### config.mk
export PLATFORM = asap7
export DESIGN_NAME = ecc_sed_decoder
export DESIGN_NICKNAME = d
export VERILOG_FILES = /design/src/rtl/ecc_sed_pkg.sv /design/src/rtl/ecc_sed_syndrome.sv /design/src/rtl/ecc_sed_decoder.sv
export SDC_FILE = /design/constraint.sdc
export NUM_CORES = 1
export LEC_CHECK = 0
export BUFFER_PORTS_ARGS = -buffer_cell BUFx2_ASAP7_75t_R
export CORE_ASPECT_RATIO = 1.2
export CORE_MARGIN = 1
export CORE_UTILIZATION = 52
export CORNER = BC
export CTS_BUF_LIST = BUFx4_ASAP7_75t_R BUFx8_ASAP7_75t_R BUFx16f_ASAP7_75t_R
export CTS_CLUSTER_DIAMETER = 50
export CTS_CLUSTER_SIZE = 24
export DETAILED_ROUTE_END_ITERATION = 8
export GPL_TIMING_DRIVEN = 1
export PLACE_DENSITY = 0.8
export SYNTH_ARGS = -nofsm -noshare
export SYNTH_HDL_FRONTEND = slang
export SYNTH_SLANG_ARGS = --single-unit
### constraint.sdc
# times in ps, capacitances in fF
create_clock -name clk -period 263 [get_ports clk]
set_clock_uncertainty 5 [all_clocks]
set_input_delay 26.3 -clock clk [delete_from_list [all_inputs] [get_ports clk]]
set_output_delay 26.3 -clock clk [all_outputs]
set_load 0.5 [all_outputs]
### src/rtl/ecc_sed_pkg.sv
// Shared definitions for the single-error-detect parity code.
// Both the link encoder and the receive-side decoder use these.
package ecc_sed_pkg;
  localparam int DATA_WIDTH = 12;

  typedef logic [DATA_WIDTH:0] sed_codeword_t;

  // Even parity over the payload; the encoder places it in the codeword MSB.
  function automatic logic sed_parity(input logic [DATA_WIDTH-1:0] data);
    return ^data;
  endfunction
endpackage

### src/rtl/ecc_sed_syndrome.sv
// Combinational syndrome for the SED parity code.
// A result of 1 means an odd number of bits in the codeword flipped.
module ecc_sed_syndrome #(
  parameter int WIDTH = 13
) (
  input  logic [WIDTH-1:0] codeword,
  output logic             syndrome
);
  assign syndrome = ^codeword;
endmodule

### src/rtl/ecc_sed_decoder.sv
// SED parity checker with a one-deep registered output stage and error status.
// Words pass through uncorrected; mismatches are flagged, counted and made sticky.
module ecc_sed_decoder #(
  parameter int DATA_WIDTH = ecc_sed_pkg::DATA_WIDTH,
  parameter int CNT_WIDTH  = 8
) (
  input  logic                  clk,
  input  logic                  rst,
  input  logic                  enc_valid,
  output logic                  enc_ready,
  input  logic [DATA_WIDTH:0]   enc_codeword,
  output logic                  data_valid,
  input  logic                  data_ready,
  output logic [DATA_WIDTH-1:0] data,
  output logic                  data_err,
  input  logic                  err_clr,
  output logic                  err_sticky,
  output logic [CNT_WIDTH-1:0]  err_count
);
  import ecc_sed_pkg::*;

  logic                 syndrome;
  logic                 acc;
  logic                 rel;
  logic                 err_acc;
  logic                 cnt_full;
  logic [CNT_WIDTH-1:0] cnt_base;

  ecc_sed_syndrome #(.WIDTH(DATA_WIDTH + 1)) u_syndrome (
    .codeword (enc_codeword),
    .syndrome (syndrome)
  );

  // Ready looks at the downstream ready so a full stage drains and refills in one cycle.
  assign enc_ready = !rst && (!data_valid || data_ready);
  assign acc       = enc_valid && enc_ready;
  assign rel       = data_valid && data_ready;
  assign err_acc   = acc && syndrome;

  // A clear is applied before a same-cycle error, so the collision yields a count of 1.
  assign cnt_base  = err_clr ? '0 : err_count;
  assign cnt_full  = &cnt_base;

  always_ff @(posedge clk) begin
    if (rst) begin
      data_valid <= 1'b0;
      data       <= '0;
      data_err   <= 1'b0;
      err_sticky <= 1'b0;
      err_count  <= '0;
    end else begin
      if (acc) begin
        data_valid <= 1'b1;
        data       <= enc_codeword[DATA_WIDTH-1:0];
        data_err   <= syndrome;
      end else if (rel) begin
        data_valid <= 1'b0;
      end
      err_sticky <= (err_sticky && !err_clr) || err_acc;
      err_count  <= (err_acc && !cnt_full) ? cnt_base + {{(CNT_WIDTH-1){1'b0}}, 1'b1}
                                           : cnt_base;
    end
  end
endmodule
# ---- Word-level counts from Yosys, hierarchy flattened
# Index checks and enable logic that the tools add are counted.
dict set report totals {
  register_bits 23
  latchBits 0
  ramBits 0
  rom_bits 0
  inputBits 18
  memories 0
}
dict set report op_classes {
  add_sub_neg 1
  mul 0
  n_div 0
  n_lt_le_gt_ge 0
  n_eq_ne 0
  shifts 0
  mux 4
  bitwise 0
  n_reduce_logical 15
}
# cell n
set ops {}
lappend ops {{$mux W8} 2}
lappend ops {{$reduce_xor A13 Y1} 1}
lappend ops {{$add A8 B1 Y8 const B} 1}
lappend ops {{$reduce_and A8 Y1} 1}
lappend ops {{$logic_and A1 B1 Y1} 6}
lappend ops {{$logic_not A1 Y1} 4}
lappend ops {{$logic_or A1 B1 Y1} 2}
lappend ops {{$mux W1} 2}
lappend ops {{$reduce_bool A2 Y1} 1}

# ---- Logic depth before layout (Yosys ltp)
# Gate-level depths: netlist of run 1.
dict set report depth {
  depth_word 7
  depth_mapped 7
}

# ---- Modules after synthesis
# Synthesis of run 1 repeated with hierarchy kept, for this count alone.
dict set report unflattened {
  cells_unflattened 140
  area_unflattened_um2 18.225
}
# module n_inst cells_per_inst area_per_inst_um2 seq_area_each_um2
set modules_own_cells {}
lappend modules_own_cells {ecc_sed_decoder 1 128 16.169 6.707}
lappend modules_own_cells {ecc_sed_syndrome 1 12 2.056 0.000}

# ---- Least setup slack after synthesis of run 1
# No wires, ideal clock.
dict set report synth_path {
  path_type {reg-to-reg}
  start {register err_count[0]}
  end {register err_count[6]}
  setup_ps 15.0
  t_arrival_ps 177.2
  required_time_ps 243.0
  slack_ps 65.8
  stages_incl_launch_ff 7
  path_buffers 0
  period_less_slack_ps 197.2
  path_cell_list {DFFHQNx1 > OR3x4 > OR4x2 > NOR2x1 > OR5x1 > OA211x2 > AO21x2}
}
dict set report synth_via {
  elab_chain_len 5
}
# element line
set synth_rtl {}
lappend synth_rtl {{from (decl)} ecc_sed_decoder.sv:18} ;# output logic [CNT_WIDTH-1:0] err_count
lappend synth_rtl {{from (signal assigned)} ecc_sed_decoder.sv:60} ;# err_count <= (err_acc && !cnt_full) ? cnt_base + {{(CNT_WIDTH-1){1'b0}}, 1'b1}
lappend synth_rtl {{$mux W8 (*)} ecc_sed_decoder.sv:41} ;# assign cnt_base = err_clr ? '0 : err_count;
lappend synth_rtl {{branches (longest 3 deep; another with $add A8 B1 Y8)} -}
lappend synth_rtl {{$mux W8 (*)} ecc_sed_decoder.sv:60}
# Every way passes the cells marked *.
# A chain may end at the register's enable or synchronous reset.

# ---- Worst setup path in the final report of run 1
dict set report layout_path {
  start {register err_count[4]}
  end {register err_count[6]}
}
# The elaborated chain is that of the path after synthesis.

==> results of run 1 <==
-- layout make-up --
class	instances	area (µm²)	area share (%)
multi-input cells	91	10.0	42.3
flip-flops and latches	23	6.71	28.3
repair buffers	56	4.10	17.3
well taps	46	1.34	5.66
inverters	26	1.14	4.80
clock buffers	4	0.408	1.72
-- per-layer routing --
metal / wire (µm) / GRT usage, % / vias up
M1: - / - / 589
M2: 119 / 12.5 / 711
M3: 184 / 16.3 / 73
M4: 27 / 3.10 / 23
M5: 20 / 3.08 / 0
M6: 0 / 0 / 0
M7: 0 / 0 / -
-- cell usage in the layout, fill, tap and decap left out, types with 3 or more instances in the layout --
cell type  synthesis  layout
INVx1             26      26
NOR2x1             7       7
XOR2x2             3       3
AO21x1            13      13
AOI21x1            5       5
XNOR2x2            8       8
DFFHQNx1          23      23
OAI21x1            3       3
OR3x4              5       5
NAND2x1            3       3
AND3x1             4       4
OR5x1              3       3
AND2x2             3       3
BUFx2              3      55
BUFx4              0       4
OA21x2            14      14
-- stage by stage --
step / hold slack [ps] / utilization [%]
finish: 4.02 / 70.7
global route: 4.34 / 70.7
CTS: 3.89 / 70.7
detailed placement: 40.4 / 66.4
global placement: 40.0 / 66.4
floorplan: 26.9 / -
-- repair_timing --
action | 4_1_cts | 5_1_grt
resized for setup | 0 | 0
endpoints found under the hold margin | 16 | 0
hold buffers | 14 | 0
setup buffers | 0 | 0
endpoints found under the setup margin | 0 | 0
-- logic make-up after synthesis --
logic type | count (synthesis)
buffers and inverters | 32
XOR/XNOR | 13
AND/OR/NAND/NOR | 40
AO/OA/AOI/OAI | 38
flip-flops | 23
-- sequential cells by signal (all words and copies together), names as in the netlist --
signal and cells:
err_count 8, data_valid 1, data 12, err_sticky 1
data_err 1
-- worst max-delay path by stage --
stage          depth (start not counted)         start            to
2_1_floorplan                          6  err_count[0]  err_count[6]
6_report                               6  err_count[4]  err_count[6]
3_3_place_gp                           7       err_clr  err_count[6]
3_5_place_dp                           7       err_clr  err_count[6]
5_1_grt                                6  err_count[4]  err_count[6]
4_1_cts                                6  err_count[4]  err_count[6]
-- power by group --
group / internal, µW / switching [µW]
logic: 61.2 / 56.0
clock network: 36.5 / 40.9
registers: 146 / 5.39
-- Yosys cell counts --
cell      instances
BUFx2             3
AO21x1           13
XOR2x2            3
AOI21x1           5
OA211x2           2
OR3x4             5
OR2x4             2
NOR2x1            7
OR3x2             1
OR4x1             2
OR5x1             3
AND5x1            1
XNOR2x1           2
AND4x2            2
NAND2x1           3
AND2x2            3
XNOR2x2           8
BUFx4f            1
OAI21x1           3
OA21x2           14
AND3x1            4
DFFHQNx1         23
INVx1            26
AND4x1            1
AO21x2            1
OR3x1             2
BUFx6f            2
OR4x2             2
OR2x2             2
-- critical path, stage by stage, from the launching register on --
cell,delay [ps]
DFFHQNx1,48
OR4x2,39
OR4x2,34
NOR2x1,13
OR5x1,23
OA211x2,20
AO21x2,12
==> metrics, run 1 <==
Seq/Total Area, Yosys 36.3%; final wirelength 351 µm; final setup fails 0; Placer Congestion 0.518; cell area after layout 23.7 µm²; final non-filler cell total 246; Worst setup EP type flip-flop; Sink Count 23; CP max FO 4; Synth cell types 29; vias per inst 5.67; TritonCTS clock tree built; fin worst setup slack 62.2 ps; number of global-route vias before repair 1,501; Global Route Usage Sum 7.21%; CTS Root Cell BUFx4; Final TNS setup 0 ps; DR vias 1,396; Adder-Cell Fraction of Synth Area 0%; placed inst area 22.3 µm²; Initial DRC Count 24; first-pass detailed-route iteration total 2; Compound-Gate Fraction of Synth Area 20.7%; Final period util 76.4%; hold depth 3; post-synthesis register bit count 23; Mapped Nets 164; XOR/XNOR Fraction of Synth Area 11.4%; Worst setup SP type flip-flop; row cnt 23; syn avg cell area 0.127 µm²; Die W 7.44 µm; Hold/Removal Path Class in -> reg; Worst-Skew Late Latency 39 ps; total power 346 µW; I/O Buffers 41; worst vdd ir 8.96 mV; pin count of the biggest net entering global routing 20; Synthesis Warnings 1; post-route ant nets 0; post-place setup slack 54.3 ps; WHS Endpoint data_valid; max frequency 4980 MHz; TritonCTS buffer count 3; Worst Min Path Start data_ready; antenna fix cells 0; Reg2Reg Launch Point err_count[4]; Final HPWL DP 279 µm; clk buf depth 2; P&R area growth vs syn 28.2%; Final Max Slew Viols 0; Synth area leaders DFFHQNx1 (36%), OA21x2 (7.7%), XNOR2x2 (6.9%); grt ovf 0; largest family of logic cells by synthesized area simple AND/OR/NAND/NOR gates; # IOs 42; leakage power 0.0150 µW; data arrival time of the worst path 229 ps; Synth top area share 36.3%; r2r endpoint err_count[6]; worst slew pin tran 82.7 ps; DRC viols 0; NumNets Final 219; R2R cell count 6; FF-to-FF setup slack 62 ps; Cells after DPL 228; largest area contributor in the netlist DFFHQNx1; Mapped Cells 146; Starting Density 55.1%; max cap viols 0; Die H 8.53 µm; simple-gate share of the synthesized area 22.0%; # fillers 195; Die Area 63.5 µm²; htree depth 1; WS Path Type reg -> reg; Power Density 14,600 mW/mm²; worst path required time 291 ps; clock slew at reported path FFs 18 ps; Final Critical Period 201 ps; total core area 33.5 µm²; ratio of cells with drive above 1 in the final layout 52.5%; first-pass GRT wire length 600 µm; status finished clean; final hold violation count 0; relative slew slack 74.2%; WL/cell 1.43 µm; Cell Area, Synth 18.5 µm²; RSZ-0062 raised after global routing no
Power figures use the tool's default switching activity.
==> run 2: changes to the inputs <==
==> constraint.sdc (replaced) <==
# times in ps, capacitances in fF
create_clock -name clk -period 210 [get_ports clk]
set_clock_uncertainty 5 [all_clocks]
set_input_delay 21 -clock clk [delete_from_list [all_inputs] [get_ports clk]]
set_output_delay 21 -clock clk [all_outputs]
set_load 0.5 [all_outputs]
==> run 2 against run 1 <==
  * Hold slack got worse by 2.7 ps
  * Register-to-register slack worse by 43 ps
  * Die area did not move
  * Sequential power up 25%
  * Final area increased by 3.1%
  * Sequential share of layout area decreased by 0.86 points
  * Combinational power up 31%
  * First-iteration DRC count decreased by 8.3%
==> metrics, run 2 (synthesized netlist as in run 1, its figures left out) <==
hold depth 3 (unchanged); I/O Buffers 41 (unchanged); pin count of the biggest net entering global routing 16 (was 20); TritonCTS buffer count 3 (unchanged); Worst setup SP type flip-flop (unchanged); status finished clean (unchanged); WHS Endpoint err_count[7] (was data_valid); relative slew slack 88.9% (was 74.2%); Initial DRC Count 22 (was 24); number of global-route vias before repair 1,540 (was 1,501); CTS Root Cell BUFx4 (unchanged); Die Area 63.5 µm² (unchanged); first-pass GRT wire length 602 µm (was 600 µm); DRC viols 0 (unchanged); leakage power 0.0160 µW (was 0.0150 µW); clock slew at reported path FFs 19 ps (was 18 ps); P&R area growth vs syn 32.3% (was 28.2%); Placer Congestion 0.514 (was 0.518); final setup fails 0 (unchanged); Worst Min Path Start rst (was data_ready); R2R cell count 6 (unchanged); worst path required time 238 ps (was 291 ps); DR vias 1,401 (was 1,396); Biggest register data (unchanged); final core utilization 72.9% (was 70.7%); TritonCTS clock tree built (unchanged); first-pass detailed-route iteration total 4 (was 2); Power Density 17,600 mW/mm² (was 14,600 mW/mm²); r2r endpoint err_count[6] (unchanged); max cap viols 0 (unchanged); Die H 8.53 µm (unchanged); Global Route Usage Sum 7.31% (was 7.21%); Final period util 91.1% (was 76.4%); worst slew pin tran 35.6 ps (was 82.7 ps); Reg2Reg Launch Point err_count[4] (unchanged); FF-to-FF setup slack 19 ps (was 62 ps); NumNets Final 228 (was 219); slowest stage delay, CP 40 ps (was 48 ps); M2 wire length 130 µm (was 119 µm); Resize count post-CTS 0 (unchanged); total core area 33.5 µm² (unchanged); crit path cell chain OR4x2 -> OR4x2 -> NOR2x1 -> OR5x1 -> OA211x2 -> AO21x2 (unchanged); Die W 7.44 µm (unchanged); grt ovf 0 (unchanged); routed length on M3 182 µm (was 184 µm); RSZ-0062 raised after global routing no (unchanged); Final Critical Period 191 ps (was 201 ps); Hold/Removal Path Class in -> reg (unchanged); antenna fix cells 0 (unchanged); Final TNS setup 0 ps (unchanged); max reg flops 12 (unchanged); WL/cell 1.39 µm (was 1.43 µm); CP max FO 4 (unchanged); most frequent cells in the layout BUFx2 (55), INVx1 (26), DFFHQNx1 (23) (unchanged); Critical Path Most Common Cell OR4x2 (unchanged); data arrival time of the worst path 219 ps (was 229 ps); Final Max Slew Viols 0 (unchanged); M4 WL 21 µm (was 27 µm); Worst-Skew Late Latency 40 ps (was 39 ps); clk buf depth 2 (unchanged); post-route ant nets 0 (unchanged); max frequency 5230 MHz (was 4980 MHz); WS Path Type reg -> reg (unchanged); Final HPWL DP 287 µm (was 279 µm); final wirelength 354 µm (was 351 µm); commonest non-fill, non-tap cell in the layout BUFx2 (unchanged); Worst setup EP type flip-flop (unchanged); Starting Density 55.1% (unchanged); CP max stage cell DFFHQNx1 (unchanged); worst vdd ir 12.4 mV (was 8.96 mV); vias per inst 5.49 (was 5.67); # IOs 42 (unchanged); Top Registers data (12), err_count (8) (unchanged); row cnt 23 (unchanged); htree depth 1 (unchanged); ratio of cells with drive above 1 in the final layout 54.5% (was 52.5%); final hold violation count 0 (unchanged); Sink Count 23 (unchanged)
run 2: power by group:
group          internal (µW)  switching (µW)  total [µW]
combinational           80.7            72.5         153
sequential               182            5.33         188
clock                   36.1            52.1        88.2
total                    299             130         429
run 2: how the worst max path moves through the flow:
stage / from / endpoint / slack, ps / cells after the start
5_1_grt: err_count[4] / err_count[6] / 14 / 6
3_3_place_gp: enc_codeword[1] / err_count[3] / 13 / 7
6_report: err_count[4] / err_count[6] / 19 / 6
3_5_place_dp: enc_codeword[1] / err_count[3] / 12 / 7
4_1_cts: err_count[3] / err_count[6] / 19 / 6
2_1_floorplan: err_count[0] / err_count[6] / 13 / 6
run 2: area by class of cell:
cell class / instances / area (µm²)
clock buffers: 3 / 0.306
clock inverters: 1 / 0.0583
fillers: 180 / 9.08
inverters: 26 / 1.14
multi-input cells: 91 / 10.0
flip-flops and latches: 23 / 6.71
well taps: 46 / 1.34
repair buffers: 65 / 4.88
run 2: timing repair:
item,in CTS,in global routing
endpoints found under the hold margin,13,0
setup buffers,0,0
hold buffers,14,0
run 2: stage by stage:
step           worst slack [ps]  hold slack, ps  cell area, µm²  power, µW  std cells
2_1_floorplan              12.8            21.6            18.5        306        146
3_3_place_gp               13.1            34.7            23.1        340        237
3_5_place_dp               11.6            35.1            23.1        342        237
4_1_cts                    19.2           0.264            24.5        432        255
5_1_grt                    14.2           0.834            24.5        441        255
6_report                   18.7            1.32            24.5        429        255
run 2: critical path: cells and delay by family, from the launching register on:
kind / cells / cell delay [ps]
simple gates: 4 / 106
flops: 1 / 40
compound gates: 2 / 32
run 2: per-layer routing:
| metal | global-route usage, % | vias up | share of wire [%] |
|---|---|---|---|
| M7 | 0 | - | 0 |
| M6 | 0 | 0 | 0 |
| M5 | 3.56 | 0 | 5.6 |
| M4 | 2.47 | 24 | 5.9 |
| M3 | 16.8 | 64 | 51 |
| M2 | 12.6 | 705 | 37 |
| M1 | - | 608 | - |
